===== src/rtl/full_adder_cell_slice.sv =====
// -----------------------------------------------------------------------------
// fa_slice: single-bit combinational full adder.
//
// Ports:
//   cout - carry-out, majority of (a, b, cin)
//   sum  - sum bit, a ^ b ^ cin
//   a    - addend bit
//   b    - addend bit
//   cin  - carry-in bit
// -----------------------------------------------------------------------------
module fa_slice (
  output logic cout,
  output logic sum,
  input  logic a,
  input  logic b,
  input  logic cin
);

  assign sum  = a ^ b ^ cin;
  // Carry is set whenever at least two of the three inputs are set.
  assign cout = (a & b) | (a & cin) | (b & cin);

endmodule


===== src/rtl/full_adder_cell.sv =====
// -----------------------------------------------------------------------------
// full_adder_cell: bank of WIDTH independent 1-bit full adders with an
// optional one-cycle registered copy of the results.
//
// Slices never interact; a parent that wants a ripple adder chains cout of
// one instance into cin of the next. With WIDTH=1 the combinational ports
// are a drop-in for the classic (cout, sum, a, b, cin) cell.
//
// Ports:
//   clk       - rising-edge clock for the registered stage
//   rst       - synchronous active-high reset of the registered stage
//   cout      - combinational carry-out per slice   [WIDTH]
//   sum       - combinational sum per slice         [WIDTH]
//   a, b      - addend bits per slice               [WIDTH]
//   cin       - carry-in per slice                  [WIDTH]
//   in_valid  - capture strobe for the registered stage
//   sum_q     - registered sum                      [WIDTH]
//   cout_q    - registered carry-out                [WIDTH]
//   out_valid - high for one cycle after each capture
// -----------------------------------------------------------------------------
module full_adder_cell #(
  parameter int WIDTH = 1
) (
  input  logic             clk,
  input  logic             rst,
  output logic [WIDTH-1:0] cout,
  output logic [WIDTH-1:0] sum,
  input  logic [WIDTH-1:0] a,
  input  logic [WIDTH-1:0] b,
  input  logic [WIDTH-1:0] cin,
  input  logic             in_valid,
  output logic [WIDTH-1:0] sum_q,
  output logic [WIDTH-1:0] cout_q,
  output logic             out_valid
);

  logic [WIDTH-1:0] sum_d;
  logic [WIDTH-1:0] cout_d;
  logic             valid_d;

  // One independent full adder per bit position.
  for (genvar gi = 0; gi < WIDTH; gi++) begin : g_slice
    fa_slice u_fa (
      .cout (cout[gi]),
      .sum  (sum[gi]),
      .a    (a[gi]),
      .b    (b[gi]),
      .cin  (cin[gi])
    );
  end

  // Next-state for the registered stage: capture on in_valid, otherwise hold
  // data and drop the valid flag so it only marks freshly captured results.
  always_comb begin
    sum_d   = sum_q;
    cout_d  = cout_q;
    valid_d = 1'b0;
    if (in_valid) begin
      sum_d   = sum;
      cout_d  = cout;
      valid_d = 1'b1;
    end else begin
      sum_d   = sum_q;
      cout_d  = cout_q;
      valid_d = 1'b0;
    end
  end

  // Registered stage; reset wins over a simultaneous capture.
  always_ff @(posedge clk) begin
    if (rst) begin
      sum_q     <= {WIDTH{1'b0}};
      cout_q    <= {WIDTH{1'b0}};
      out_valid <= 1'b0;
    end else begin
      sum_q     <= sum_d;
      cout_q    <= cout_d;
      out_valid <= valid_d;
    end
  end

endmodule


===== config.mk =====
export PLATFORM = ihp-sg13g2
export DESIGN_NAME = full_adder_cell
export DESIGN_NICKNAME = d
export VERILOG_FILES = /design/src/rtl/full_adder_cell_slice.sv /design/src/rtl/full_adder_cell.sv
export SDC_FILE = /design/constraint.sdc
export NUM_CORES = 1
export LEC_CHECK = 0
export BUFFER_PORTS_ARGS = -buffer_cell sg13g2_buf_1
export CORE_AREA = 24 24 87 90
export DETAILED_ROUTE_END_ITERATION = 8
export DIE_AREA = 0 0 111 114
export PLACE_DENSITY_LB_ADDON = 0.05
export SLEW_MARGIN = 5
export SYNTH_ARGS = -nofsm -noshare
export SYNTH_HDL_FRONTEND = slang
export SYNTH_SLANG_ARGS = --single-unit

===== constraint.sdc =====
create_clock -name clk -period 0.8 [get_ports clk]
set_input_delay 0.12 -clock clk [delete_from_list [all_inputs] [get_ports clk]]
set_output_delay 0.12 -clock clk [all_outputs]
set_load 0.01 [all_outputs]

### Yosys cells after proc, flatten, opt, wreduce, memory -nomap -nowiden

Index checks and enable logic that the tools add are counted.

| operators by class | value |
|---|---|
| multiplexer cells | 1 |
| bitwise gates (word level) | 7 |

Operators by type and width:

| kind | number |
|---|---|
| $and A1 B1 Y1 | 3 |
| $or A1 B1 Y1 | 2 |
| $xor A1 B1 Y1 | 2 |
| $mux W1 | 1 |

| storage, ports and cells | value |
|---|---|
| flip-flop bits (word level) | 3 |
| bits of input ports | 6 |
| output and inout port bits | 5 |

### Longest topological paths before layout

Gate-level depths: netlist (run 1).

| logic depth | value |
|---|---|
| depth in word-level cells | 3 |
| mapped depth | 3 |
| mapped depth without buffers | 3 |

### By module

A second synthesis (run 1) with hierarchy kept.

| second synthesis, totals | value |
|---|---|
| cell total of the unflattened synthesis | 16 |
| area total of the unflattened synthesis | 266.7 sq um |

By module, submodules not included:

| module | instances | cells each | area each (sq um) |
|---|---|---|---|
| full_adder_cell | 1 | 11 | 214.1 |
| fa_slice | 1 | 5 | 52.6 |

### Worst setup path before layout (run 1)

OpenSTA, ideal clock, no wires.

| timing path | value |
|---|---|
| kind | input-to-reg |
| start point | input b |
| end point | register sum_q |
| library setup time | 0.120 ns |
| data arrival time | 0.425 ns |
| slack | 0.255 ns |
| stages | 3 |
| path through | xnor2_1 > or4_1 > nand3_1 |

| on the way | value |
|---|---|
| longest elaborated chain between the ends | 2 |

RTL lines:

| element | RTL line | text |
|---|---|---|
| start: declaration | full_adder_cell.sv:29 | `input logic [WIDTH-1:0] b,` |
| $xor A1 B1 Y1 (2 in series) | full_adder_cell_slice.sv:19 | `assign sum = a ^ b ^ cin;` |
| end signal: assignment | full_adder_cell.sv:72 | `sum_q <= {WIDTH{1'b0}};` |
| end signal: assignment | full_adder_cell.sv:76 | `sum_q <= sum_d;` |
| end: declaration | full_adder_cell.sv:32 | `output logic [WIDTH-1:0] sum_q,` |

No other way between the ends.
A chain may end at the register's enable or synchronous reset.

### Worst setup path after layout (run 1)

| timing path | value |
|---|---|
| start point | input b |
| end point | output sum |

| on the way | value |
|---|---|
| longest elaborated chain between the ends | 2 |

RTL lines:

| element | RTL line | text |
|---|---|---|
| $xor A1 B1 Y1 (2 in series) | full_adder_cell_slice.sv:19 |  |
| end: declaration | full_adder_cell.sv:27 | `output logic [WIDTH-1:0] sum,` |

No other way between the ends.

==> results of run 1 <==
## flip-flops by register name (all words and copies together) (netlist names)
| register | flops |
|---|---|
| cout_q | 1 |
| out_valid | 1 |
| sum_q | 1 |
## through the flow
stage	power (W)	worst slack (ns)	hold WS (ns)	area, sq um	util
after floorplan	0.000243	0.255	0.179	310	-
after global placement	0.000271	0.108	0.295	383	0.101
after detailed placement	0.000271	0.0924	0.295	383	0.101
after CTS	0.000399	0.0881	0.145	415	0.109
after global routing	0.000414	0.0228	0.152	415	0.109
final	0.000390	0.0936	0.150	415	0.109
## per-layer routing
layer | wire, um | track usage | share of wire | vias up
Metal4 | 0 | 0 | 0 | 0
Metal2 | 410 | 0.0258 | 0.52 | 66
Metal5 | 0 | 0 | 0 | -
Metal1 | - | - | - | 92
Metal3 | 378 | 0.0185 | 0.48 | 0
## cell usage after synthesis
cell	number	area, sq um
and3_1	1	12.7
dfrbpq_1	3	147
inv_1	1	5.44
nand2_1	2	14.5
nand3_1	2	18.1
nand3b_1	1	12.7
nor2_1	1	7.26
nor2b_1	1	9.07
nor3_1	1	9.07
o21ai_1	1	9.07
or4_1	1	14.5
tiehi	1	7.26
xnor2_1	2	29.0
## report_power, final
| group | total (W) | internal [W] | switching, W |
|---|---|---|---|
| registers | 0.000217 | 0.000215 | 0.00000253 |
| clock network | 0.000124 | 0.0000767 | 0.0000469 |
| logic | 0.0000491 | 0.0000212 | 0.0000279 |
| total | 0.000390 | 0.000313 | 0.0000773 |
## area by class of cell
class / instances / area share
flip-flops and latches: 3 / 0.354
multi-input cells: 13 / 0.328
repair buffers: 10 / 0.175
clock buffers: 3 / 0.0655
tie cells: 3 / 0.0524
clock inverters: 1 / 0.0131
inverters: 1 / 0.0131
## worst max-delay path, stage by stage
cell     delay (ns)
buf_1          0.08
xnor2_1        0.15
xnor2_1        0.12
buf_1          0.11
## worst max-delay path by stage
stage / start / endpoint / slack [ns] / cells past startpoint
after global routing: b / sum / 0.02 / 4
after floorplan: b / sum_q$_SDFFE_PP0P_ / 0.26 / 3
after global placement: b / sum / 0.11 / 4
after CTS: b / sum / 0.09 / 4
final: b / sum / 0.09 / 4
after detailed placement: b / sum / 0.09 / 4
## cell families (layout without fill, tap and decap cells)
group	after synthesis	count (layout)	synth area share
other cells	1	3	0.0245
xor+xnor	2	2	0.0982
compound gates	1	1	0.0307
simple gates	10	10	0.331
buf+inv	1	15	0.0184
flops	3	3	0.497
==> reports/metrics.csv, run 1 <==
metric;value;unit
status;completed;
die-width;111;um
cts_buffers;3;
yosys_warnings;1;
clkTransAtPathRegs;0.03;ns
multi_input_area;136;sq um
htree_levels;1;
ys_ff_latch;3;
regToRegSetupSlack;0.37;ns
syn_avg_cell_area;16.4;sq um
die_area;12700;sq um
cellPowerDensity;939;nW/um^2
seqCellArea;147;sq um
rows;16;
power.leakage;208;nW
clock_latency;0.14;ns
end_kind;primary output;
boundaryPins;11;
vias;158;
area_delta_synth_final;40.5;%
seq_area_frac_synth;0.497;
post_cts_resized;0;
avgViaCountPerCell;4.65;
cts.path.max_buffers;2;
drtAntennaViolNets;0;
grt_pass1_wl;1270;um
clock-root-buffer;buf_2;
post-cts-setup-buffer-count;0;
cp_max_fo;3;
drc;0;
hold_buffers;0;
hold_path.class;in2reg;
layout-drive-gt1-share;0.0882;
taps;0;
min_from;rst;
drv_fanout;0;
timing.final.crit_share;0.883;
critPathLaunchType;input pin;
setup_viol;0;
netlist-cell-type-count;13;
cts_tree;built;
arrival;0.59;ns
hold_path_depth;2;
gp_congestion;0.472;
ir_drop;1010;uV
grt_pass1_vias;198;
syn_inst;18;
slew_headroom;0.943;
initial_core_util;0.0778;
grt_max_degree;6;
die_h;114;um
max_freq;1420;MHz
fillers;309;
tns;0;ns
clkSinkCount;3;
dp.cells;30;
track_usage;0.0108;
final.min_clock_period;0.706;ns
coreArea;3800;sq um
crit_required;0.68;ns
regToRegStartpoint;sum_q$_SDFFE_PP0P_;
worst_slew_pin_slew;0.143;ns
layout_common_cells;buf_1, buf_2, dfrbpq_1, tiehi;
io_buffers;10;
antennaDiodeCount;0;
rsz0062_at_grt;no;
finClkSkew;0;ns
syn_area;296;sq um
hold_end;cout_q$_SDFFE_PP0P_;
hold_viol_final;0;
drt-total-wl;788;um
wl_per_cell;23.2;um
dp_hpwl;725;um
r2r_end;sum_q$_SDFFE_PP0P_;
nets;41;
max_cap_viol_count;0;
drt_first_pass_iters;2;
layout_commonest_cell;buf_1;
r2r_cells;2;
antenna_found_initial;0;
drt_iter0_drc;16;
final_max_slew_viol_count;0;
stdcell_count;34;
gr-total-overflow;0;
critPathKind;in2out;
Note: power is estimated with default switching activity, not from simulation.
==> run 2: changes to the inputs <==
==> constraint.sdc (replaced) <==
create_clock -name clk -period 0.9 [get_ports clk]
set_input_delay 0.135 -clock clk [delete_from_list [all_inputs] [get_ports clk]]
set_output_delay 0.135 -clock clk [all_outputs]
set_load 0.01 [all_outputs]
==> run 2 against run 1 <==
  * Clock-buffer cell count is the same
  * First-iteration DRC count shrank 94%
  * Flip-flop and latch count is the same
  * Sequential power shrank 11%
  * Wire length grew 1.0%
  * Clock power shrank 11%
  * Non-clock buffer count is the same
  * Core utilization is the same
  * Die area is the same
  * Register-to-register slack gained 0.10 ns
==> reports/metrics.csv, run 2 (synthesized netlist as in run 1, its figures left out) <==
metric;value;unit;change
design_area;415;sq um;unchanged
end_kind;primary output;;unchanged
critPathKind;in2out;;unchanged
fillers;305;;was 309
track_usage;0.0104;;was 0.0108
status;completed;;unchanged
gr-total-overflow;0;;unchanged
cts.path.max_buffers;2;;unchanged
drt_iter0_drc;1;;was 16
dr_wl_metal3;380;um;was 378 um
slew_headroom;0.941;;was 0.943
die_h;114;um;unchanged
htree_levels;1;;unchanged
antenna_found_initial;0;;unchanged
whs;0.170;ns;was 0.150 ns
min_from;rst;;unchanged
layout_commonest_cell;buf_1;;unchanged
crit_required;0.76;ns;was 0.68 ns
drt_first_pass_iters;2;;unchanged
cts_buffers;3;;unchanged
rsz0062_at_grt;no;;unchanged
final.min_clock_period;0.736;ns;
tns;0;ns;unchanged
io_buffers;10;;unchanged
clock_latency;0.13;ns;was 0.14 ns
max_freq;1360;MHz;
drv_fanout;0;;unchanged
multi_input_area;136;sq um;unchanged
r2r_cells;2;;unchanged
avgViaCountPerCell;4.44;;was 4.65
hold_end;cout_q$_SDFFE_PP0P_;;unchanged
taps;0;;unchanged
wl_metal2;415;um;was 410 um
hold_buffers;0;;unchanged
die_area;12700;sq um;unchanged
hold_path_depth;2;;unchanged
drtAntennaViolNets;0;;unchanged
regToRegStartpoint;sum_q$_SDFFE_PP0P_;;unchanged
grt_pass1_vias;169;;was 198
initial_core_util;0.0778;;unchanged
rows;16;;unchanged
arrival;0.60;ns;was 0.59 ns
setup_viol;0;;unchanged
final_max_slew_viol_count;0;;unchanged
gp_congestion;0.472;;about the same
ir_drop;809;uV;was 1010 uV
seqCellArea;147;sq um;unchanged
cts_tree;built;;unchanged
layout-drive-gt1-share;0.0882;;unchanged
finClkSkew;0;ns;unchanged
max_cap_viol_count;0;;unchanged
worst_slew_pin_slew;0.147;ns;was 0.143 ns
wl_per_cell;23.4;um;was 23.2 um
cp_max_fo;3;;unchanged
clkSinkCount;3;;unchanged
clkTransAtPathRegs;0.03;ns;about the same
critPathLaunchType;input pin;;unchanged
drt-total-wl;796;um;was 788 um
die-width;111;um;unchanged
drc;0;;unchanged
coreArea;3800;sq um;unchanged
timing.final.crit_share;0.818;;
post_cts_resized;0;;unchanged
hold_path.class;in2reg;;unchanged
layout_common_cells;buf_1, buf_2, dfrbpq_1, tiehi;;unchanged
highest_layer;Metal3;;unchanged
nets;41;;unchanged
post-cts-setup-buffer-count;0;;unchanged
regToRegSetupSlack;0.47;ns;was 0.37 ns
top_regs;cout_q (1), out_valid (1), sum_q (1);;unchanged
boundaryPins;11;;unchanged
antennaDiodeCount;0;;unchanged
hold_viol_final;0;;unchanged
grt_max_degree;6;;unchanged
cellPowerDensity;834;nW/um^2;was 939 nW/um^2
vias;151;;was 158
r2r_end;sum_q$_SDFFE_PP0P_;;unchanged
power.leakage;209;nW;was 208 nW
grt_pass1_wl;1170;um;was 1270 um
area_delta_synth_final;40.5;%;unchanged
wl_metal4;0;um;unchanged
clock-root-buffer;buf_2;;unchanged
placed_cell_area;383;sq um;unchanged
[run 2: cell counts in the layout (fill, tap and decap cells not counted)]
Identical to the previous run, type by type.
[run 2: per-stage QoR]
step / instances / power (W) / util / worst slack, ns
after detailed placement: 30 / 0.000241 / 0.101 / 0.154
final: 34 / 0.000347 / 0.109 / 0.164
after floorplan: 20 / 0.000216 / - / 0.340
after CTS: 34 / 0.000355 / 0.109 / 0.149
after global routing: 34 / 0.000368 / 0.109 / 0.0900
after global placement: 30 / 0.000241 / 0.101 / 0.164
[run 2: cell type report]
| class | count | share of cell area |
|---|---|---|
| tie cells | 3 | 0.0524 |
| flip-flops and latches | 3 | 0.354 |
| multi-input cells | 13 | 0.328 |
| clock buffers | 3 | 0.0655 |
| repair buffers | 10 | 0.175 |
| clock inverters | 1 | 0.0131 |
| inverters | 1 | 0.0131 |
[run 2: how the worst max path moves through the flow]
| stage | startpoint | to | slack, ns | cells after the start |
|---|---|---|---|---|
| floorplan | b | sum_q$_SDFFE_PP0P_ | 0.34 | 3 |
| global placement | b | sum | 0.16 | 4 |
| detailed placement | b | sum | 0.15 | 4 |
| CTS | b | sum | 0.15 | 4 |
| global route | b | sum | 0.09 | 4 |
| finish | b | sum | 0.16 | 4 |
[run 2: power by group]
group,internal (W),switching (W)
clock,0.0000682,0.0000416
combinational,0.0000189,0.0000248
sequential,0.000191,0.00000228
[run 2: layer usage]
metal,up-vias,track usage
Metal5,-,0
Metal4,0,0
Metal3,0,0.0176
Metal2,60,0.0251
Metal1,91,-
[run 2: worst max-delay path, stage by stage]
cell	delay [ns]
buf_1	0.08
xnor2_1	0.15
xnor2_1	0.12
buf_1	0.11
